==> config.mk <==
export PLATFORM = ihp-sg13g2
export DESIGN_NAME = vga_sync_gen
export DESIGN_NICKNAME = d
export VERILOG_FILES = /design/src/rtl/vga_pkg.sv /design/src/rtl/pixel_tick_div.sv /design/src/rtl/vga_sync_gen.sv
export SDC_FILE = /design/constraint.sdc
export NUM_CORES = 1
export LEC_CHECK = 0
export BUFFER_PORTS_ARGS = -buffer_cell sg13g2_buf_2
export CAP_MARGIN = 20
export CORE_UTILIZATION = 51
export CTS_CLUSTER_SIZE = 7
export DETAILED_ROUTE_END_ITERATION = 8
export PLACE_DENSITY = 0.85
export SYNTH_ARGS = -nofsm -noshare
export SYNTH_HDL_FRONTEND = slang
export SYNTH_SLANG_ARGS = --single-unit
==> constraint.sdc <==
create_clock -name clk -period 1.3 [get_ports clk]
set_input_delay 0 -clock clk [delete_from_list [all_inputs] [get_ports clk]]
set_output_delay 0 -clock clk [all_outputs]
set_load 0.01 [all_outputs]
==> src/rtl/vga_pkg.sv <==
`default_nettype none
// ============================================================================
// Module      : vga_pkg
// Description : 640x480@60 VGA timing constants shared by the sync generator
//               and the pixel painters.
// Revision    : 1.0 - initial release
// ============================================================================
package vga_pkg;

    localparam int VGA_H_DISPLAY = 640;
    localparam int VGA_H_FRONT   = 16;
    localparam int VGA_H_SYNC    = 96;
    localparam int VGA_H_BACK    = 48;
    localparam int VGA_V_DISPLAY = 480;
    localparam int VGA_V_FRONT   = 10;
    localparam int VGA_V_SYNC    = 2;
    localparam int VGA_V_BACK    = 33;

    localparam int VGA_H_TOTAL = VGA_H_DISPLAY + VGA_H_FRONT + VGA_H_SYNC + VGA_H_BACK;
    localparam int VGA_V_TOTAL = VGA_V_DISPLAY + VGA_V_FRONT + VGA_V_SYNC + VGA_V_BACK;

    // Both sync pulses are active-low in this mode.
    localparam logic SYNC_ACTIVE = 1'b0;

    localparam int COORD_W = 10;

endpackage
`default_nettype wire

==> src/rtl/pixel_tick_div.sv <==
`default_nettype none
// ============================================================================
// Module      : pixel_tick_div
// Description : Mod-DIV counter producing a one-clk terminal-count enable.
// Revision    : 1.0 - initial release
// ============================================================================
module pixel_tick_div #(
    parameter int DIV = 4
) (
    input  logic clk,
    input  logic rst,
    output logic tick
);

    generate
        if (DIV < 1) begin : g_bad_div
            $error("pixel_tick_div: DIV must be at least 1");
        end

        if (DIV == 1) begin : g_passthru
            logic w_unused;
            assign w_unused = ^{clk, rst};
            assign tick     = 1'b1;
        end else begin : g_count
            localparam int W = $clog2(DIV);
            localparam logic [W-1:0] C_LAST = W'(DIV - 1);
            localparam logic [W-1:0] C_ONE  = W'(1);

            logic [W-1:0] r_div;

            always_ff @(posedge clk or negedge rst) begin
                if (!rst) begin
                    r_div <= '0;
                end else if (r_div == C_LAST) begin
                    r_div <= '0;
                end else begin
                    r_div <= r_div + C_ONE;
                end
            end

            assign tick = (r_div == C_LAST);
        end
    endgenerate

endmodule
`default_nettype wire

==> src/rtl/vga_sync_gen.sv <==
`default_nettype none
// ============================================================================
// Module      : vga_sync_gen
// Description : VGA h/v timing generator: pixel enable, syncs, visible flag,
//               pixel coordinates and frame-start marker.
// Revision    : 1.0 - initial release
// ============================================================================
module vga_sync_gen
    import vga_pkg::*;
#(
    parameter int H_DISPLAY = VGA_H_DISPLAY,
    parameter int H_FRONT   = VGA_H_FRONT,
    parameter int H_SYNC    = VGA_H_SYNC,
    parameter int H_BACK    = VGA_H_BACK,
    parameter int V_DISPLAY = VGA_V_DISPLAY,
    parameter int V_FRONT   = VGA_V_FRONT,
    parameter int V_SYNC    = VGA_V_SYNC,
    parameter int V_BACK    = VGA_V_BACK,
    parameter int TICK_DIV  = 4
) (
    input  logic               clk,
    input  logic               rst,
    output logic               p_tick,
    output logic               hsync,
    output logic               vsync,
    output logic               video_on,
    output logic [COORD_W-1:0] pixel_x,
    output logic [COORD_W-1:0] pixel_y,
    output logic               frame_start
);

    localparam int H_TOTAL = H_DISPLAY + H_FRONT + H_SYNC + H_BACK;
    localparam int V_TOTAL = V_DISPLAY + V_FRONT + V_SYNC + V_BACK;

    generate
        if (H_TOTAL > (1 << COORD_W) || V_TOTAL > (1 << COORD_W)) begin : g_bad_total
            $error("vga_sync_gen: H_TOTAL/V_TOTAL do not fit the coordinate width");
        end
    endgenerate

    localparam logic [COORD_W-1:0] C_H_LAST   = COORD_W'(H_TOTAL - 1);
    localparam logic [COORD_W-1:0] C_V_LAST   = COORD_W'(V_TOTAL - 1);
    localparam logic [COORD_W-1:0] C_H_VIS    = COORD_W'(H_DISPLAY);
    localparam logic [COORD_W-1:0] C_V_VIS    = COORD_W'(V_DISPLAY);
    localparam logic [COORD_W-1:0] C_HS_FIRST = COORD_W'(H_DISPLAY + H_FRONT);
    localparam logic [COORD_W-1:0] C_HS_LAST  = COORD_W'(H_DISPLAY + H_FRONT + H_SYNC - 1);
    localparam logic [COORD_W-1:0] C_VS_FIRST = COORD_W'(V_DISPLAY + V_FRONT);
    localparam logic [COORD_W-1:0] C_VS_LAST  = COORD_W'(V_DISPLAY + V_FRONT + V_SYNC - 1);
    localparam logic [COORD_W-1:0] C_ONE      = COORD_W'(1);

    logic               w_tick;
    logic [COORD_W-1:0] w_x_nxt;
    logic [COORD_W-1:0] w_y_nxt;
    logic               w_hs_nxt;
    logic               w_vs_nxt;
    logic               w_vo_nxt;
    logic               w_fs_nxt;

    logic [COORD_W-1:0] r_x;
    logic [COORD_W-1:0] r_y;
    logic               r_hs;
    logic               r_vs;
    logic               r_vo;
    logic               r_fs;

    pixel_tick_div #(
        .DIV (TICK_DIV)
    ) u_tick_div (
        .clk  (clk),
        .rst  (rst),
        .tick (w_tick)
    );

    always_comb begin
        w_x_nxt = r_x;
        w_y_nxt = r_y;
        if (w_tick) begin
            if (r_x == C_H_LAST) begin
                w_x_nxt = '0;
                w_y_nxt = (r_y == C_V_LAST) ? '0 : r_y + C_ONE;
            end else begin
                w_x_nxt = r_x + C_ONE;
            end
        end
    end

    // Decoding the next counter values keeps the registered flags aligned
    // with the coordinates they describe.
    always_comb begin
        w_hs_nxt = ((w_x_nxt >= C_HS_FIRST) && (w_x_nxt <= C_HS_LAST)) ? SYNC_ACTIVE : ~SYNC_ACTIVE;
        w_vs_nxt = ((w_y_nxt >= C_VS_FIRST) && (w_y_nxt <= C_VS_LAST)) ? SYNC_ACTIVE : ~SYNC_ACTIVE;
        w_vo_nxt = (w_x_nxt < C_H_VIS) && (w_y_nxt < C_V_VIS);
        w_fs_nxt = (w_x_nxt == '0) && (w_y_nxt == '0);
    end

    // Counters start at the last position so the first tick lands on (0,0).
    always_ff @(posedge clk or negedge rst) begin
        if (!rst) begin
            r_x  <= C_H_LAST;
            r_y  <= C_V_LAST;
            r_hs <= ~SYNC_ACTIVE;
            r_vs <= ~SYNC_ACTIVE;
            r_vo <= 1'b0;
            r_fs <= 1'b0;
        end else begin
            r_x  <= w_x_nxt;
            r_y  <= w_y_nxt;
            r_hs <= w_hs_nxt;
            r_vs <= w_vs_nxt;
            r_vo <= w_vo_nxt;
            r_fs <= w_fs_nxt;
        end
    end

    assign p_tick      = w_tick;
    assign pixel_x     = r_x;
    assign pixel_y     = r_y;
    assign hsync       = r_hs;
    assign vsync       = r_vs;
    assign video_on    = r_vo;
    assign frame_start = r_fs;

endmodule
`default_nettype wire

==> results of run 1 <==
-- metrics by stage --
stage	hold WS, ns	cells	area [um2]	total power [mW]	setup TNS [ns]
2_1_floorplan	0.0970	165	2760	1.05	0
3_3_place_gp	0.231	220	3160	1.07	0
3_5_place_dp	0.232	220	3160	1.07	0
4_1_cts	0.0407	227	3240	1.37	0
5_1_grt	0.0381	242	3400	1.40	-0.399
6_report	0.0461	242	3400	1.37	0
-- how the worst max path moves through the flow --
stage / to / slack [ns]
global route: vsync / -0.10
finish: vsync / 0.04
global placement: video_on / 0.02
floorplan: frame_start / 0.01
CTS: vsync / 0.007
detailed placement: vsync / 0.02
-- area by class of cell --
class	count	area [um2]	share of cell area (%)
multi-input combinational	118	1320	38.8
sequential	26	1290	37.8
timing repair buffer	74	615	18.1
inverter	17	94.3	2.77
clock buffer	5	72.6	2.13
clock inverter	2	10.9	0.320
-- what timing repair did --
action / in CTS / in global routing
setup buffers: 0 / 15
gates resized for setup: 0 / 14
setup endpoints to repair: 0 / 11
-- cells by family after synthesis --
logic type	share of synthesized area, %
AOI/OAI and AO/OA	6.12
buffers and inverters	6.51
DFF	46.2
muxes	1.32
and+or+nand+nor	32.0
xor gates and xnor gates	7.89
-- registers in the layout, summed over array words and instances (netlist names) --
name                      count
pixel_y                      10
frame_start                   1
hsync                         1
pixel_x                      10
vsync                         1
video_on                      1
u_tick_div.g_count.r_div      2
-- per-layer routing --
metal	wire, um	vias to the layer above	track usage [%]	share of wire (%)
Metal3	2150	41	8.98	41
Metal5	0	-	0	0
Metal2	2890	630	16.2	56
Metal4	159	0	0.0813	3.1
Metal1	-	746	-	-
-- report_power, final --
part           total, mW  switching, mW  internal [mW]
Clock              0.315          0.168          0.147
Sequential          1.04              0           1.04
Combinational     0.0132         0.0106        0.00262
-- synth_stat cells, types with 4 or more instances --
cell,instances
or2_1,5
xnor2_1,9
inv_1,16
nor4_1,8
a21oi_1,4
dfrbpq_1,26
nand2b_1,4
nor4_2,4
xor2_1,6
nand3_1,11
o21ai_1,6
nand2_1,13
nor2_1,11
-- worst max-delay path, delay by kind of cell (launching register included) --
family / cells / cell delay [ns]
AND/OR/NAND/NOR: 5 / 0.77
flip-flops: 1 / 0.23
AO/OA/AOI/OAI: 1 / 0.13
==> run_results.csv, run 1 <==
group,metric,value,unit
run_status,outcome,"completed",
synthesis,synth-warning-count,1,
floorplan,floorplan.core_area,0.00524,mm2
cts,ctsHoldBuffers,0,
sta,worst_pin_slew,0.243,ns
sta,post-route-worst-setup-slack,0.0351,ns
floorplan,floorplan.die.height,109,um
sta,timing.slew.headroom,90.3,%
place,detailedPlacementHpwl,3.97,mm
floorplan,fp-row-count,19,
setup_path,timing.critical_path.slowest_stage_cell,"dfrbpq_1",
power,ir_worst_vdd,3000,uV
routing,ant_nets,0,
setup_path,critical_path_required,1.36,ns
sta,maxSlewViolCount,0,
place,gpl.final_weighted_congestion,0.504,
setup_path,critical-path-max-stage-delay,0.23,ns
global_routing,antenna_found_initial,0,
synthesis,synth.top_cells.by_area,"dfrbpq_1 (46%), xnor2_1 (4.7%), nand3_1 (3.6%)",
synthesis,yosysTopAreaCell,"dfrbpq_1",
sta,max_clock_freq,791,MHz
global_routing,global_route.overflow_total,0,
place,dp_worst_setup_slack,0.0209,ns
routing,viasPerCell,5.86,
setup_path,path_common_cell,"nor4_1",
synthesis,avgSynthCellArea,16.7,um2
cts,tritoncts_clock_tree,"built",
floorplan,tap_cells,0,
min_path,hold_path_class,"input pin to asynchronous set/reset pin",
setup_path,cp_cell_sequence,"nor4_1 > nand3_1 > nor2_1 > a221oi_1 > or2_1 > nor4_1",
routing,drt-total-wl,5.20,mm
sta,report.final.setup_viol,0,
floorplan,die_area,0.0118,mm2
sta,grt_setup_unrepaired,"true",
finish,fill_cells,259,
setup_path,critical_path_end_type,"register",
routing,drc,0,
sta,layout_min_cycle_time,1.26,ns
global_routing,wire_length_of_the_first_global_routing_pass,8.16,mm
cts,cts_max_path_buffers,2,
finish,p_r_area_growth_vs_syn,23.3,%
synthesis,synth_area,0.00276,mm2
sta,drv_fanout,0,
cts,clk-insertion-delay-late,0.19,ns
finish,most-common-layout-cells,"buf_1 (42), buf_2 (30), dfrbpq_1 (19)",
sta,timing_hold_violations_final,0,
routing,detailedRoute.firstPassIterationCount,4,
setup_path,regToRegSetupSlack,0.04,ns
place,port_buffers,26,
finish,fin_util,64.9,%
cts,cts.root.buffer_cell,"buf_4",
setup_path,timing.critical_path.from_type,"register",
floorplan,initial_cell_density_of_the_core,52.6,%
routing,initialDrtViolationCount,75,
setup_path,origin_of_the_critical_flop_to_flop_path,"pixel_y[4]",
finish,antennaDiodeCount,0,
setup_path,worst_setup_path_startpoint,"pixel_y[4]",
setup_path,r2r-end,"vsync",
finish,most_frequent_standard_cell_in_the_layout_excluding_fill_and_tap_cells,"buf_1",
floorplan,ios,27,
synthesis,seq_area_frac_synth,46.2,%
synthesis,post-synth-top-area-fraction,46.2,%
sta,final.period_utilization,97.3,%
cts,clock-sinks,26,
sta,fin_worst_skew,0.00475,ns
finish,post_route_cells_drive_above_1_share,25.2,%
routing,num_vias,1417,
synthesis,synthFlopType,"dfrbpq_1",
global_routing,first_global_vias,1329,
cts,cts_buffers,5,
global_routing,grt_max_degree,9,
setup_path,worst_r2r_path_cells,6,
power,p_leak,135,nW
cts,htree_levels,2,
run,maxCapViolations,0,
setup_path,worst-setup-path-type,"register to register",
synthesis,synth_cells,165,
power,powerDensity,403,mW/mm2
floorplan,die_width,109,um
finish,final_net_count,244,
global_routing,grt_usage,6.06,%
synthesis,synth.ff_latch_count,26,
cts,clock_edge_transition_at_the_registers_on_the_reported_setup_and_hold_paths,0.05,ns
synthesis,synth_fp_nets,167,
synthesis,synthDistinctLibCells,33,
setup_path,worst-path-max-fanout,6,
setup_path,data_arrival_time_of_the_critical_path,1.32,ns
routing,avgRoutedWirePerCell,21.5,um
Note: power is estimated with default switching activity, not from simulation.
==> run 2: changes to the inputs <==
--- a/config.mk
+++ b/config.mk
@@ -7,10 +7,11 @@
 export LEC_CHECK = 0
 export BUFFER_PORTS_ARGS = -buffer_cell sg13g2_buf_2
 export CAP_MARGIN = 20
-export CORE_UTILIZATION = 51
+export CORE_UTILIZATION = 52
+export CTS_BUF_LIST = sg13g2_buf_4 sg13g2_buf_8
 export CTS_CLUSTER_SIZE = 7
 export DETAILED_ROUTE_END_ITERATION = 8
-export PLACE_DENSITY = 0.85
+export PLACE_DENSITY = 0.87
 export SYNTH_ARGS = -nofsm -noshare
 export SYNTH_HDL_FRONTEND = slang
 export SYNTH_SLANG_ARGS = --single-unit
==> run 2 against run 1 <==
Net effect:
- the run now ends with setup timing unresolved
- clock skew fell by 0.0015 ns
- count of clock-buffer cells in the layout did not move
- wire length rose by 7.6%
- power fell by 0.19%
- critical path depth rose by 1
- global-route usage rose by 0.70 points
- sequential power barely moved
- critical endpoint unchanged
- largest cell class unchanged
- largest power group unchanged
==> run_results.csv, run 2 (synthesis gave the netlist of run 1 again) <==
group,metric,value,unit
sta,timing.slew.headroom,91.1,%
power,p_leak,120,nW
power,comb_power_share,1.0,%
cts,clk-insertion-delay-late,0.19,ns
setup_path,worst-path-max-fanout,3,
routing,wl_metal2,3.03,mm
cts,cts.root.buffer_cell,"buf_4",
sta,drv_fanout,0,
cts,ctsHoldBuffers,0,
routing,num_vias,1481,
sta,final.period_utilization,108,%
place,port_buffers,26,
setup_path,origin_of_the_critical_flop_to_flop_path,"pixel_x[0]",
routing,drc,0,
power,powerDensity,403,mW/mm2
place,gpl.final_weighted_congestion,0.486,
cts,tritoncts_clock_tree,"built",
setup_path,worst-setup-path-type,"register to register",
place,placedCellCount,218,
power,power.clock.fraction,23.0,%
sta,grt_setup_unrepaired,"true",
global_routing,first_global_vias,1395,
run_status,outcome,"finished with violations",
global_routing,grt_max_degree,9,
sta,maxSlewViolCount,0,
sta,post-route-worst-setup-slack,-0.101,ns
finish,final-instance-count-excl-fill,239,
floorplan,die_area,0.0116,mm2
min_path,hold_path_class,"input pin to asynchronous set/reset pin",
setup_path,data_arrival_time_of_the_critical_path,1.45,ns
routing,drt-total-wl,5.60,mm
routing,metal3WireLength,2.21,mm
finish,most_frequent_standard_cell_in_the_layout_excluding_fill_and_tap_cells,"buf_2",
sta,worst_pin_slew,0.223,ns
sta,max_clock_freq,714,MHz
routing,detailedRoute.firstPassIterationCount,4,
routing,metal4_routed_wl,364,um
power,power.share.sequential,76.0,%
sta,timing_hold_violations_final,0,
finish,most-common-layout-cells,"buf_2 (36), buf_1 (34), dfrbpq_1 (24)",
setup_path,worst_setup_path_startpoint,"pixel_x[0]",
setup_path,critical_path_end_type,"register",
global_routing,global_route.overflow_total,0,
power,p_total,1.37,mW
cts,cts_buffers,5,
power,internal_power,1.19,mW
place,detailedPlacementHpwl,4.27,mm
sta,report.final.setup_viol,2,
finish,antennaDiodeCount,0,
finish,final_net_count,241,
finish,post_route_cells_drive_above_1_share,26.4,%
power,switching_power,178,uW
global_routing,antenna_found_initial,0,
global_routing,grt_usage,6.76,%
routing,initialDrtViolationCount,125,
floorplan,floorplan.core_area,0.00493,mm2
cts,clock_edge_transition_at_the_registers_on_the_reported_setup_and_hold_paths,0.05,ns
floorplan,initial_cell_density_of_the_core,55.9,%
finish,fill_cells,216,
sta,fin_worst_skew,0.00329,ns
setup_path,timing.critical_path.from_type,"register",
floorplan,tap_cells,0,
run,maxCapViolations,0,
floorplan,ios,27,
finish,p_r_area_growth_vs_syn,23.0,%
routing,avgRoutedWirePerCell,23.4,um
setup_path,critical_path_required,1.35,ns
run_status,violations_in_the_final_reports,"setup timing",
routing,viasPerCell,6.20,
cts,cts_max_path_buffers,2,
power,ir_worst_vdd,4950,uV
floorplan,fp-row-count,18,
global_routing,wire_length_of_the_first_global_routing_pass,8.50,mm
cts,htree_levels,2,
sta,layout_min_cycle_time,1.40,ns
floorplan,die_width,108,um
sta,setup-tns-final,-0.166,ns
routing,ant_nets,0,
floorplan,floorplan.die.height,108,um
cts,clock-sinks,26,
power,switch_share,13.0,%
-- run 2: what timing repair did --
action / in CTS / in global routing
resized for setup: 4 / 11
setup buffers: 7 / 7
gates cloned: 0 / 0
pin swaps: 10 / 11
setup endpoints to repair: 4 / 8
-- run 2: worst max-delay path, cell delays in order, from the launching register on --
cell      delay, ns
dfrbpq_1       0.18
nand3b_1       0.12
buf_2          0.11
or4_1          0.26
nor3_2         0.14
xor2_1         0.17
nand2b_1       0.14
nor4_2         0.12
-- run 2: stage by stage --
stage	util, %	hold slack, ns	setup WS (ns)	instance area, um2
2_1_floorplan	-	0.0970	0.0127	2760
3_3_place_gp	63.7	0.230	-0.0119	3140
3_5_place_dp	63.7	0.232	-0.0669	3140
4_1_cts	66.8	0.0567	-0.00615	3290
5_1_grt	68.8	0.0515	-0.178	3390
6_report	68.8	0.0463	-0.101	3390
-- run 2: cell type report --
class | instances | area [um2] | share of cell area, %
Clock inverter | 2 | 10.9 | 0.321
Clock buffer | 5 | 72.6 | 2.14
Timing Repair Buffer | 71 | 588 | 17.3
Multi-Input combinational cell | 118 | 1350 | 39.8
Sequential cell | 26 | 1280 | 37.6
Inverter | 17 | 94.3 | 2.78
-- run 2: path summary, 6_finish.rpt --
kind / endpoint / slack, ns / depth (start not counted)
worst max-delay path: vsync / -0.10 / 7
worst min-delay path: pixel_x[2] / 0.05 / 1
worst max register to register: vsync / -0.10 / 7
worst min register to register: hsync / 0.33 / 2
max in group asynchronous: pixel_y[8] / 0.97 / 2
min in group clk: hsync / 0.33 / 2
-- run 2: per-layer routing --
layer	global-route usage [%]	vias to the layer above	part of all wire [%]
Metal1	-	741	-
Metal2	18.3	669	54
Metal3	9.60	71	39
Metal4	0.296	0	6.5
Metal5	0	-	0
-- run 2: power by group through the flow --
stage	clock network (mW)	registers, mW	logic [mW]
6_report	0.314	1.04	0.0136
2_1_floorplan	0	1.05	0.0000187
4_1_cts	0.322	1.04	0.0140
3_5_place_dp	0	1.05	0.0139
5_1_grt	0.350	1.04	0.0152
3_3_place_gp	0	1.05	0.0134
